[src/rtl/multicycle_control_fsm.sv]
// Main sequencer for the multi-cycle RV32I datapath (fetch/decode/execute/memory/writeback).
// Latency: 3-5 cycles per instruction plus one cycle per low mem_ready_i cycle in FETCH/MEMREAD/MEMWRITE.
// Backpressure: stalls in memory states until mem_ready_i; TRAP holds until reset.
//
// Ports:
//   clk_i, rst_i            clock and synchronous active-high reset
//   opcode_i                instruction opcode, stable from DECODE onward
//   zero_i                  ALU zero flag, only looked at in BRANCH
//   mem_ready_i             unified memory port completes the access this cycle
//   PCWrite_o .. ImmSrc_o   datapath strobes and mux selects
//   instr_retired_o         pulse on the last cycle of each instruction
//   illegal_o               high while parked in TRAP
// Optional build macro CTRL_PERF_CNT_EN adds cycle_count_o / instret_count_o.

module multicycle_control_fsm (
  input  logic        clk_i,
  input  logic        rst_i,
  input  logic [6:0]  opcode_i,
  input  logic        zero_i,
  input  logic        mem_ready_i,
  output logic        PCWrite_o,
  output logic        AdrSrc_o,
  output logic        IRWrite_o,
  output logic        MemWrite_o,
  output logic        RegWrite_o,
  output logic [1:0]  ResultSrc_o,
  output logic [1:0]  ALUSrcA_o,
  output logic [1:0]  ALUSrcB_o,
  output logic [1:0]  ALUOp_o,
  output logic [2:0]  ImmSrc_o,
  output logic        instr_retired_o,
  output logic        illegal_o
`ifdef CTRL_PERF_CNT_EN
  ,
  output logic [31:0] cycle_count_o,
  output logic [31:0] instret_count_o
`endif
);

  localparam logic [6:0] OP_LOAD   = 7'b0000011;
  localparam logic [6:0] OP_STORE  = 7'b0100011;
  localparam logic [6:0] OP_RTYPE  = 7'b0110011;
  localparam logic [6:0] OP_ITYPE  = 7'b0010011;
  localparam logic [6:0] OP_BRANCH = 7'b1100011;
  localparam logic [6:0] OP_JAL    = 7'b1101111;
  localparam logic [6:0] OP_JALR   = 7'b1100111;
  localparam logic [6:0] OP_LUI    = 7'b0110111;
  localparam logic [6:0] OP_AUIPC  = 7'b0010111;

  typedef enum logic [3:0] {
    S_FETCH    = 4'd0,
    S_DECODE   = 4'd1,
    S_MEMADR   = 4'd2,
    S_MEMREAD  = 4'd3,
    S_MEMWB    = 4'd4,
    S_MEMWRITE = 4'd5,
    S_EXECR    = 4'd6,
    S_EXECI    = 4'd7,
    S_ALUWB    = 4'd8,
    S_BRANCH   = 4'd9,
    S_JALR     = 4'd10,
    S_JAL      = 4'd11,
    S_UPPER    = 4'd12,
    S_TRAP     = 4'd13
  } state_e;

  state_e state_q, state_d;

  // State register
  always_ff @(posedge clk_i) begin
    if (rst_i) begin
      state_q <= S_FETCH;
    end else begin
      state_q <= state_d;
    end
  end

  // Next-state logic
  always_comb begin
    state_d = state_q;
    case (state_q)
      S_FETCH:    if (mem_ready_i) state_d = S_DECODE;
      S_DECODE: begin
        case (opcode_i)
          OP_LOAD, OP_STORE: state_d = S_MEMADR;
          OP_RTYPE:          state_d = S_EXECR;
          OP_ITYPE:          state_d = S_EXECI;
          OP_BRANCH:         state_d = S_BRANCH;
          OP_JAL:            state_d = S_JAL;
          OP_JALR:           state_d = S_JALR;
          OP_LUI, OP_AUIPC:  state_d = S_UPPER;
          default:           state_d = S_TRAP;
        endcase
      end
      S_MEMADR:   state_d = (opcode_i == OP_STORE) ? S_MEMWRITE : S_MEMREAD;
      S_MEMREAD:  if (mem_ready_i) state_d = S_MEMWB;
      S_MEMWB:    state_d = S_FETCH;
      S_MEMWRITE: if (mem_ready_i) state_d = S_FETCH;
      S_EXECR:    state_d = S_ALUWB;
      S_EXECI:    state_d = S_ALUWB;
      S_ALUWB:    state_d = S_FETCH;
      S_BRANCH:   state_d = S_FETCH;
      // JALR computes its target, then reuses JAL for the PC load and link value.
      S_JALR:     state_d = S_JAL;
      S_JAL:      state_d = S_ALUWB;
      S_UPPER:    state_d = S_ALUWB;
      S_TRAP:     state_d = S_TRAP;
      default:    state_d = S_FETCH;
    endcase
  end

  // Output logic
  always_comb begin
    logic       pc_update;
    logic       branch;
    logic       ir_write;
    logic       mem_write;
    logic       reg_write;
    logic       adr_src;
    logic       illegal;
    logic [1:0] result_src;
    logic [1:0] alu_src_a;
    logic [1:0] alu_src_b;
    logic [1:0] alu_op;

    pc_update  = 1'b0;
    branch     = 1'b0;
    ir_write   = 1'b0;
    mem_write  = 1'b0;
    reg_write  = 1'b0;
    adr_src    = 1'b0;
    illegal    = 1'b0;
    result_src = 2'b00;
    alu_src_a  = 2'b00;
    alu_src_b  = 2'b00;
    alu_op     = 2'b00;

    case (state_q)
      S_FETCH: begin
        alu_src_b  = 2'b10;
        result_src = 2'b10;
        // Only latch the instruction and advance PC once memory returns it.
        ir_write   = mem_ready_i;
        pc_update  = mem_ready_i;
      end
      S_DECODE: begin
        alu_src_a = 2'b01;
        alu_src_b = 2'b01;
      end
      S_MEMADR: begin
        alu_src_a = 2'b10;
        alu_src_b = 2'b01;
      end
      S_MEMREAD: adr_src = 1'b1;
      S_MEMWB: begin
        result_src = 2'b01;
        reg_write  = 1'b1;
      end
      S_MEMWRITE: begin
        adr_src   = 1'b1;
        mem_write = 1'b1;
      end
      S_EXECR: begin
        alu_src_a = 2'b10;
        alu_src_b = 2'b00;
        alu_op    = 2'b10;
      end
      S_EXECI: begin
        alu_src_a = 2'b10;
        alu_src_b = 2'b01;
        alu_op    = 2'b10;
      end
      S_ALUWB:   reg_write = 1'b1;
      S_BRANCH: begin
        alu_src_a = 2'b10;
        alu_op    = 2'b01;
        branch    = 1'b1;
      end
      S_JALR: begin
        alu_src_a = 2'b10;
        alu_src_b = 2'b01;
      end
      S_JAL: begin
        alu_src_a = 2'b01;
        alu_src_b = 2'b10;
        pc_update = 1'b1;
      end
      S_UPPER: begin
        // LUI adds the immediate to zero, AUIPC to the instruction's own PC.
        alu_src_a = (opcode_i == OP_LUI) ? 2'b11 : 2'b01;
        alu_src_b = 2'b01;
      end
      S_TRAP:    illegal = 1'b1;
      default: ;
    endcase

    // Reset gates strobes combinationally so a pending write drops immediately;
    // selects are parked on their FETCH values.
    if (rst_i) begin
      pc_update  = 1'b0;
      branch     = 1'b0;
      ir_write   = 1'b0;
      mem_write  = 1'b0;
      reg_write  = 1'b0;
      adr_src    = 1'b0;
      illegal    = 1'b0;
      result_src = 2'b10;
      alu_src_a  = 2'b00;
      alu_src_b  = 2'b10;
      alu_op     = 2'b00;
    end

    PCWrite_o       = pc_update | (branch & zero_i);
    AdrSrc_o        = adr_src;
    IRWrite_o       = ir_write;
    MemWrite_o      = mem_write;
    RegWrite_o      = reg_write;
    ResultSrc_o     = result_src;
    ALUSrcA_o       = alu_src_a;
    ALUSrcB_o       = alu_src_b;
    ALUOp_o         = alu_op;
    illegal_o       = illegal;
    instr_retired_o = !rst_i && (state_q != S_FETCH) && (state_d == S_FETCH);
  end

  // Immediate format follows the opcode directly, independent of state.
  always_comb begin
    case (opcode_i)
      OP_LOAD, OP_JALR, OP_ITYPE: ImmSrc_o = 3'b000;
      OP_STORE:                   ImmSrc_o = 3'b001;
      OP_BRANCH:                  ImmSrc_o = 3'b010;
      OP_JAL:                     ImmSrc_o = 3'b011;
      OP_LUI, OP_AUIPC:           ImmSrc_o = 3'b100;
      default:                    ImmSrc_o = 3'b000;
    endcase
  end

`ifdef CTRL_PERF_CNT_EN
  logic [31:0] cycle_count_q, cycle_count_d;
  logic [31:0] instret_count_q, instret_count_d;

  always_comb begin
    cycle_count_d   = cycle_count_q + 32'd1;
    instret_count_d = instret_count_q + {31'd0, instr_retired_o};
  end

  always_ff @(posedge clk_i) begin
    if (rst_i) begin
      cycle_count_q   <= 32'd0;
      instret_count_q <= 32'd0;
    end else begin
      cycle_count_q   <= cycle_count_d;
      instret_count_q <= instret_count_d;
    end
  end

  assign cycle_count_o   = cycle_count_q;
  assign instret_count_o = instret_count_q;
`endif

endmodule
[config.mk]
export PLATFORM = asap7
export DESIGN_NAME = multicycle_control_fsm
export DESIGN_NICKNAME = d
export VERILOG_FILES = /design/src/rtl/multicycle_control_fsm.sv
export SDC_FILE = /design/constraint.sdc
export NUM_CORES = 1
export LEC_CHECK = 0
export ABC_CLOCK_PERIOD_IN_PS = 330
export BUFFER_PORTS_ARGS = -buffer_cell BUFx2_ASAP7_75t_R
export CORE_MARGIN = 1.5
export CORE_UTILIZATION = 52
export CORNER = TC
export CTS_BUF_LIST = BUFx4_ASAP7_75t_R
export CTS_CLUSTER_DIAMETER = 50
export DETAILED_ROUTE_END_ITERATION = 10
export PLACE_DENSITY = 0.83
export SETUP_SLACK_MARGIN = 2.0
export SYNTH_ARGS = -nofsm -noshare
export SYNTH_HDL_FRONTEND = slang
export SYNTH_SLANG_ARGS = --single-unit
[constraint.sdc]
# times in ps, capacitances in fF
create_clock -name clk_i -period 330 [get_ports clk_i]
set_input_delay 49.5 -clock clk_i [delete_from_list [all_inputs] [get_ports clk_i]]
set_output_delay 49.5 -clock clk_i [all_outputs]
set_load 10 [all_outputs]
### Yosys cells after proc, flatten, opt, wreduce, memory -nomap -nowiden

Index checks and enable logic that the tools add are counted.

| cells by class | value |
|---|---|
| reductions and logical operators | 16 |
| muxes and demuxes | 30 |
| eq/ne operators | 22 |
| bitwise gates (word level) | 2 |

Operator list:

| operator | number |
|---|---|
| $pmux W4 S8 | 1 |
| $pmux W4 S7 | 1 |
| $eq A4 B4 Y1 const B | 6 |
| $eq A7 B6 Y1 const B | 3 |
| $eq A7 B7 Y1 const B | 3 |
| $eq A4 B3 Y1 const B | 4 |
| $eq A7 B5 Y1 const B | 2 |
| $reduce_or A2 Y1 | 7 |
| $mux W1 | 13 |
| $mux W4 | 3 |
| $pmux W2 S2 | 3 |
| $pmux W3 S4 | 1 |
| $mux W2 | 5 |
| $reduce_or A5 Y1 | 2 |
| $eq A4 B2 Y1 const B | 2 |
| $logic_not A4 Y1 | 2 |
| $eq A7 B2 Y1 const B | 1 |
| $pmux W2 S3 | 1 |
| $eq A4 B1 Y1 const B | 1 |
| $reduce_bool A4 Y1 | 1 |
| $reduce_or A4 Y1 | 1 |
| $mux W3 | 1 |
| $logic_and A1 B1 Y1 | 2 |
| $pmux W1 S2 | 1 |
| other kinds (3) | 3 |

| word-level totals | value |
|---|---|
| register bits after elaboration | 4 |
| output and inout port bits | 18 |
| logic and storage cells | 71 |

### Depth between registers and ports, before layout

Gate-level depths: netlist (run 1).

| depth | value |
|---|---|
| word-level depth | 6 |
| gate-level depth with buffers | 7 |
| gate-level depth less buffers | 6 |

### Worst setup path after synthesis (run 1)

No wires, ideal clock.

| timing | value |
|---|---|
| kind | input port to output port |
| from | in opcode_i[6] |
| to | out instr_retired_o |
| data required time | 280.5 ps |
| path slack | 2.3 ps |
| stages | 6 |
| arrival time | 278.2 ps |
| cells stage by stage | BUFx6f -> AND3x1 -> AND4x2 -> OR3x1 -> AND4x1 -> AND5x2 |

| between the ends | value |
|---|---|
| cells in the longest elaborated chain, start to end | 6 |
| elaborated cells on any way between the ends | 16 |
| those cells by class | 9 x eq/ne; 3 x mux; 4 x reduce/logical |

Ends and longest elaborated chain:

| element | line | source |
|---|---|---|
| start, declared | 18 | `input logic [6:0] opcode_i,` |
| $eq A7 B6 Y1 (tied with other cells) | 84 | `case (opcode_i)` |
| $reduce_or A2 Y1 | 84 |  |
| $pmux W4 S7 | 84 |  |
| $pmux W4 S8 * | 81 | `case (state_q)` |
| $logic_not A4 Y1 * | 223 | `instr_retired_o = !rst_i && (state_q != S_FETCH) && (state_d == S_FETCH);` |
| $logic_and A1 B1 Y1 * | 223 |  |
| end, declared | 31 | `output logic instr_retired_o,` |

Every way passes the cells marked *; elsewhere a longest branch is shown, timed or not.

### Worst setup path after layout (run 1)

| timing | value |
|---|---|
| from | reg state_q[0] |
| to | out instr_retired_o |

| between the ends | value |
|---|---|
| cells in the longest elaborated chain, start to end | 5 |
| elaborated cells on any way between the ends | 20 |
| those cells by class | 10 x eq/ne; 4 x mux; 6 x reduce/logical |

Ends and longest elaborated chain:

| element | line | source |
|---|---|---|
| start, declared | 67 | `state_e state_q, state_d;` |
| start signal, assigned | 74 | `state_q <= state_d;` |
| $eq A4 B3 Y1 / $eq A4 B4 Y1 (equally long branches) | 81 |  |
| $reduce_or A4 Y1 (no line) | -- |  |
| $pmux W4 S8 | 81 |  |
| $logic_not A4 Y1 | 223 |  |
| $logic_and A1 B1 Y1 * | 223 |  |

Marks and branches as above.

==> results.md, run 1 <==
- Die W: 7.52 um
- Worst skew pair latency: 45 ps
- Final worst slack: -13.3 ps
- Routed vias: 1,184
- Crit path DAT: 294 ps
- Synth Warn #: 1
- Sink Count: 4
- Share of layout cells above drive strength 1: 54.8%
- Vias in the first global route: 1,120
- Slew @ Worst Pin: 58.0 ps
- Max Cap Viol: 0
- Peak VDD IR: 2980 uV
- Clk root buf: BUFx4
- Final period util: 104%
- Antenna Cells: 0
- DIE HEIGHT: 7.52 um
- Synth Flop Type: DFFHQNx1
- Mapped cell area: 10.6 um2
- Crit path launch: state_q[0]$_SDFF_PP0_
- Placeable Area: 19.4 um2
- Critical R2R Launch: state_q[1]$_SDFF_PP0_
- Via-to-Cell Ratio: 6.33
- Synth Instances: 103
- Worst-path fanout max: 7
- Largest net degree at the start of global routing: 14
- Initial Util: 54.8%
- Gr ovfl total: 0
- Final hold vios: 0
- Yosys cell types: 26
- Dpl hpwl: 244 um
- Critical path type: reg2out
- Starting DRT DRC Count: 28
- Violated checks: negative setup slack
- GRT M3 Usage: 15.2%
- Top cells by count, synth: INVx1 (11), AO21x1 (10), NOR2x1 (10)
- GRT M2 Usage: 12.5%
- Setup_tns: -13.3 ps
- Largest Register: state_q
- Leakage power: 17.8 nW
- Fill count: 104
- CTS buffer count: 3
- Die ar.: 56.5 um2
- Rel. slew slack: 81.9%
- Worst Setup Start Kind: flop
- Area growth from synthesis to layout: 54.9%
- Initial DRT Pass Iterations: 4
- Grt peak-use layer: M3
- GRT Overall Usage: 6.69%
- Max FFs per register: 4
- Drt total wl: 320 um
- Reg2reg end: state_q[2]$_SDFF_PP0_
- GPL Wtd Cong: 0.548
- DRC: 0
- Final ANT Viol Nets: 0
- Pre-CTS WS: -7.28 ps
- Ys async rst share: 0%
- Power Density: 7780 nW/um2
- M4 usage: 2.01%
- Tmin final: 343 ps
- Reg2Reg Depth: 7
- Clock-pin slew on the worst setup and hold paths: 11 ps
- Cts hold-fix bufs: 0
- Leading area contributor after synthesis: DFFHQNx1
- Largest cells by area after synthesis: DFFHQNx1 (11%), AO21x1 (8.2%), NOR2x1 (8.2%), OR3x1 (7.4%), AND5x2 (5.5%)
- Average wire per standard cell: 1.71 um
- Number of nets in the layout: 168
- Area share of the largest cell type after synthesis: 11.0%
- TritonCTS clock tree: built
- Worst setup EP type: output port
- Flops & latches, synth: 4
- Setup violations, final: 1
- Seq/Total Area, Yosys: 11.0%
- Port Buffers: 28
- Status: complete, but fails checks
- # IOs: 29
- Crit path to: instr_retired_o
- Final Max Slew Viols: 0
- CTS Buffer Depth: 2
- Rows: 16
- RSZ-0062 raised after global routing: true
- First-pass GRT wire length: 508 um
- Count leader, synth: INVx1
- FMAX: 2910 MHz
- Synth Net Count: 114
- Synthesized area per cell: 0.103 um2
- Worst endpoint required time: 281 ps
- R2r setup slk: 74 ps
- H-tree depth: 1
- Hold Crit Class: in2reg
- Top Registers: state_q: 4 flops
- Worst Skew: 1.17 ps
==> through the flow <==
step                      cells  cell area (um2)  utilization, %  hold slack (ps)  total power (W)
after CTS                   184             15.7            81.3             40.8         0.000121
after global placement      175             14.6            75.4             87.4        0.0000882
after global routing        187             16.4            84.9             43.1         0.000132
after detailed placement    175             14.6            75.4             88.5        0.0000894
final                       187             16.4            84.9             42.4         0.000128
after floorplan             103             10.6               -             73.4        0.0000711
==> layout make-up <==
type,count,area [um2],area share (%)
Tap cell,32,0.933,5.67
Clock buffer,3,0.306,1.86
Inverter,13,0.627,3.81
Sequential cell,4,1.17,7.09
Multi-Input combinational cell,79,8.38,51.0
Timing Repair Buffer,56,5.03,30.6
==> worst min-delay path by stage <==
stage                            from  depth (start not counted)                    end  slack (ps)
after floorplan           mem_ready_i                          2  state_q[1]$_SDFF_PP0_          73
after global placement          rst_i                          2  state_q[2]$_SDFF_PP0_          87
after detailed placement        rst_i                          2  state_q[0]$_SDFF_PP0_          89
after CTS                       rst_i                          2  state_q[0]$_SDFF_PP0_          41
after global routing            rst_i                          2  state_q[0]$_SDFF_PP0_          43
final                           rst_i                          2  state_q[0]$_SDFF_PP0_          42
==> worst max-delay path: stages, from the launching register on <==
cell and delay, ps:
DFFHQNx1 61, BUFx3 29, BUFx6f 20, OR3x1 19
OA21x2 22, AND4x1 35, AND5x2 36, BUFx6f 23
==> layer usage <==
layer | part of all wire (%) | wire [um]
M7 | 0 | 0
M3 | 54 | 173
M2 | 33 | 104
M6 | 0 | 0
M5 | 2.2 | 7
M4 | 11 | 34
==> timing repair <==
action                     4_1_cts  5_1_grt
pin swaps                        3        7
hold endpoints to repair         0        0
setup endpoints to repair        2        4
gates resized for setup         11       13
setup buffers                    6        3
==> kinds of logic after synthesis <==
logic type / Yosys count / share of synthesized area, %
AO/OA/AOI/OAI: 25 / 24.5
XOR/XNOR: 2 / 3.02
buffers and inverters: 20 / 11.8
flip-flops: 4 / 11.0
AND/OR/NAND/NOR: 52 / 49.7
==> report_power, final <==
group	leakage [nW]	switching (W)	total (W)	internal, W
clock	0.358	0.00000636	0.0000225	0.0000161
combinational	16.6	0.0000467	0.0000873	0.0000406
sequential	0.892	0.00000124	0.0000181	0.0000169
total	17.8	0.0000543	0.000128	0.0000736
==> placed cells by master, fill, tap and decap left out, types with 3 or more instances in the layout <==
| master | instances |
|---|---|
| NOR2x1 | 10 |
| AOI21x1 | 4 |
| AND4x1 | 5 |
| DFFHQNx1 | 4 |
| AND3x1 | 5 |
| AND2x2 | 3 |
| BUFx4 | 3 |
| BUFx2 | 23 |
| OA21x2 | 5 |
| OR4x1 | 4 |
| INVx1 | 9 |
| OR3x1 | 9 |
| OA211x2 | 4 |
| INVx2 | 4 |
| NAND2x1 | 5 |
| BUFx6f | 8 |
| BUFx3 | 25 |
| AO21x1 | 10 |
Note: power is estimated with default switching activity, not from simulation.
==> run 2: changes to the inputs <==
RECOVER_POWER = 100   (was default)
==> run 2 against run 1 <==
The run still ends with negative setup slack unresolved. Hold slack unchanged. Power decreased by 0.42%. Critical path depth unchanged. Core utilization fell by 0.30 points. Global-route usage stayed put. Via count fell by 0.25%. Critical path type unchanged. Largest power group unchanged.
==> results.md, run 2 (synthesis gave the netlist of run 1 again) <==
- Largest Register: state_q
- Worst-path fanout max: 7
- Dpl hpwl: 244 um
- H-tree depth: 1
- Largest net degree at the start of global routing: 14
- Tmin final: 343 ps
- Post-route cell area: 16.4 um2
- Reg2Reg Depth: 7
- Status: complete, but fails checks
- Average wire per standard cell: 1.71 um
- WHS: 42.4 ps
- Peak VDD IR: 2980 uV
- Clock-pin slew on the worst setup and hold paths: 11 ps
- Final worst slack: -12.7 ps
- Initial DRT Pass Iterations: 4
- Drt total wl: 319 um
- Via-to-Cell Ratio: 6.32
- TritonCTS clock tree: built
- Clk root buf: BUFx4
- Hold Path Sink: state_q[0]$_SDFF_PP0_
- DIE HEIGHT: 7.52 um
- Share of layout cells above drive strength 1: 54.8%
- GPL Wtd Cong: 0.548
- Number of nets in the layout: 168
- Leading cell type in the layout, fill and taps excluded: BUFx2
- Routed vias: 1,181
- Cts hold-fix bufs: 0
- Port Buffers: 28
- Max FFs per register: 4
- Hold Crit Class: in2reg
- GRT Overall Usage: 6.69%
- Post-DP Area: 14.6 um2
- Final Max Slew Viols: 0
- RSZ-0062 raised after global routing: true
- Sink Count: 4
- Worst setup EP type: output port
- Final period util: 104%
- Tot Pwr: 0.000127 W
- Final hold vios: 0
- Gr ovfl total: 0
- R2r setup slk: 72 ps
- First-pass GRT wire length: 508 um
- Worst skew pair latency: 45 ps
- Setup_tns: -12.7 ps
- Power Density: 7770 nW/um2
- Sequential cell area: 1.17 um2
- Initial Util: 54.8%
- Critical R2R Launch: state_q[1]$_SDFF_PP0_
- Fill count: 108
- Rows: 16
- Antenna Cells: 0
- Placeable Area: 19.4 um2
- Max Cap Viol: 0
- Critical path type: reg2out
- Die ar.: 56.5 um2
- Worst endpoint required time: 281 ps
- Setup violations, final: 1
- FMAX: 2920 MHz
- Leakage power: 17.6 nW
- Die W: 7.52 um
- Reg2reg end: state_q[2]$_SDFF_PP0_
- Vias in the first global route: 1,120
- CTS Buffer Depth: 2
- Crit path DAT: 293 ps
- Most frequent cells in the layout: BUFx2 (27), BUFx3 (21), NOR2x1 (10), AO21x1 (10)
- Area growth from synthesis to layout: 54.4%
- Top Registers: state_q: 4 flops
- WHS Path Cells: 2
- Worst Setup Start Kind: flop
- Starting DRT DRC Count: 29
- CTS buffer count: 3
- Multi-input gate area: 8.38 um2
- Hold path start: rst_i
- Violated checks: negative setup slack
- DRC: 0
- # IOs: 29
- Final ANT Viol Nets: 0
- Worst Skew: 1.17 ps
- Rel. slew slack: 81.9%
- Slew @ Worst Pin: 58.0 ps
-- run 2: cell count changes in the layout (fill, tap and decap cells not counted) --
| cell | delta |
|---|---|
| BUFx2 | +4 |
| BUFx3 | -4 |
-- run 2: cell type report --
class                           count  area share (%)
Clock buffer                        3            1.87
Inverter                           13            3.83
Multi-Input combinational cell     79            51.2
Sequential cell                     4            7.12
Tap cell                           32            5.69
Timing Repair Buffer               56            30.3
-- run 2: worst max-delay path: stages, from the launching register on --
cell	delay, ps
DFFHQNx1	61
BUFx3	29
BUFx6f	20
OR3x1	19
OA21x2	23
AND4x1	34
AND5x2	36
BUFx6f	23
-- run 2: power breakdown --
part           internal, W  total [W]  switching (W)
Sequential       0.0000169  0.0000181     0.00000124
Combinational    0.0000401  0.0000868      0.0000466
Clock            0.0000161  0.0000225     0.00000636
-- run 2: per-stage QoR --
stage | instances | setup slack, ps | utilization, %
floorplan | 103 | 2.32 | -
global placement | 175 | -4.25 | 75.4
detailed placement | 175 | -7.28 | 75.4
CTS | 184 | -10.0 | 81.3
global route | 187 | -16.9 | 84.6
finish | 187 | -12.7 | 84.6
-- run 2: worst max-delay path by stage --
stage | from | endpoint | depth (start not counted)
6_report | state_q[0]$_SDFF_PP0_ | instr_retired_o | 7
5_1_grt | state_q[0]$_SDFF_PP0_ | instr_retired_o | 7
4_1_cts | state_q[0]$_SDFF_PP0_ | instr_retired_o | 7
3_5_place_dp | opcode_i[6] | instr_retired_o | 8
3_3_place_gp | opcode_i[6] | instr_retired_o | 8
2_1_floorplan | opcode_i[6] | instr_retired_o | 6
-- run 2: per-layer routing --
layer / vias to the layer above / GRT usage, % / routed length [um]
M7: - / 0 / 0
M6: 0 / 0 / 0
M5: 0 / 2.26 / 8
M4: 14 / 2.01 / 35
M3: 90 / 15.2 / 171
M2: 602 / 12.5 / 103
M1: 475 / - / -
-- run 2: repair_timing --
| item | CTS | global route |
|---|---|---|
| gates resized for setup | 11 | 13 |
| setup buffers | 6 | 3 |
| setup endpoints to repair | 2 | 4 |
| pin swaps | 3 | 7 |
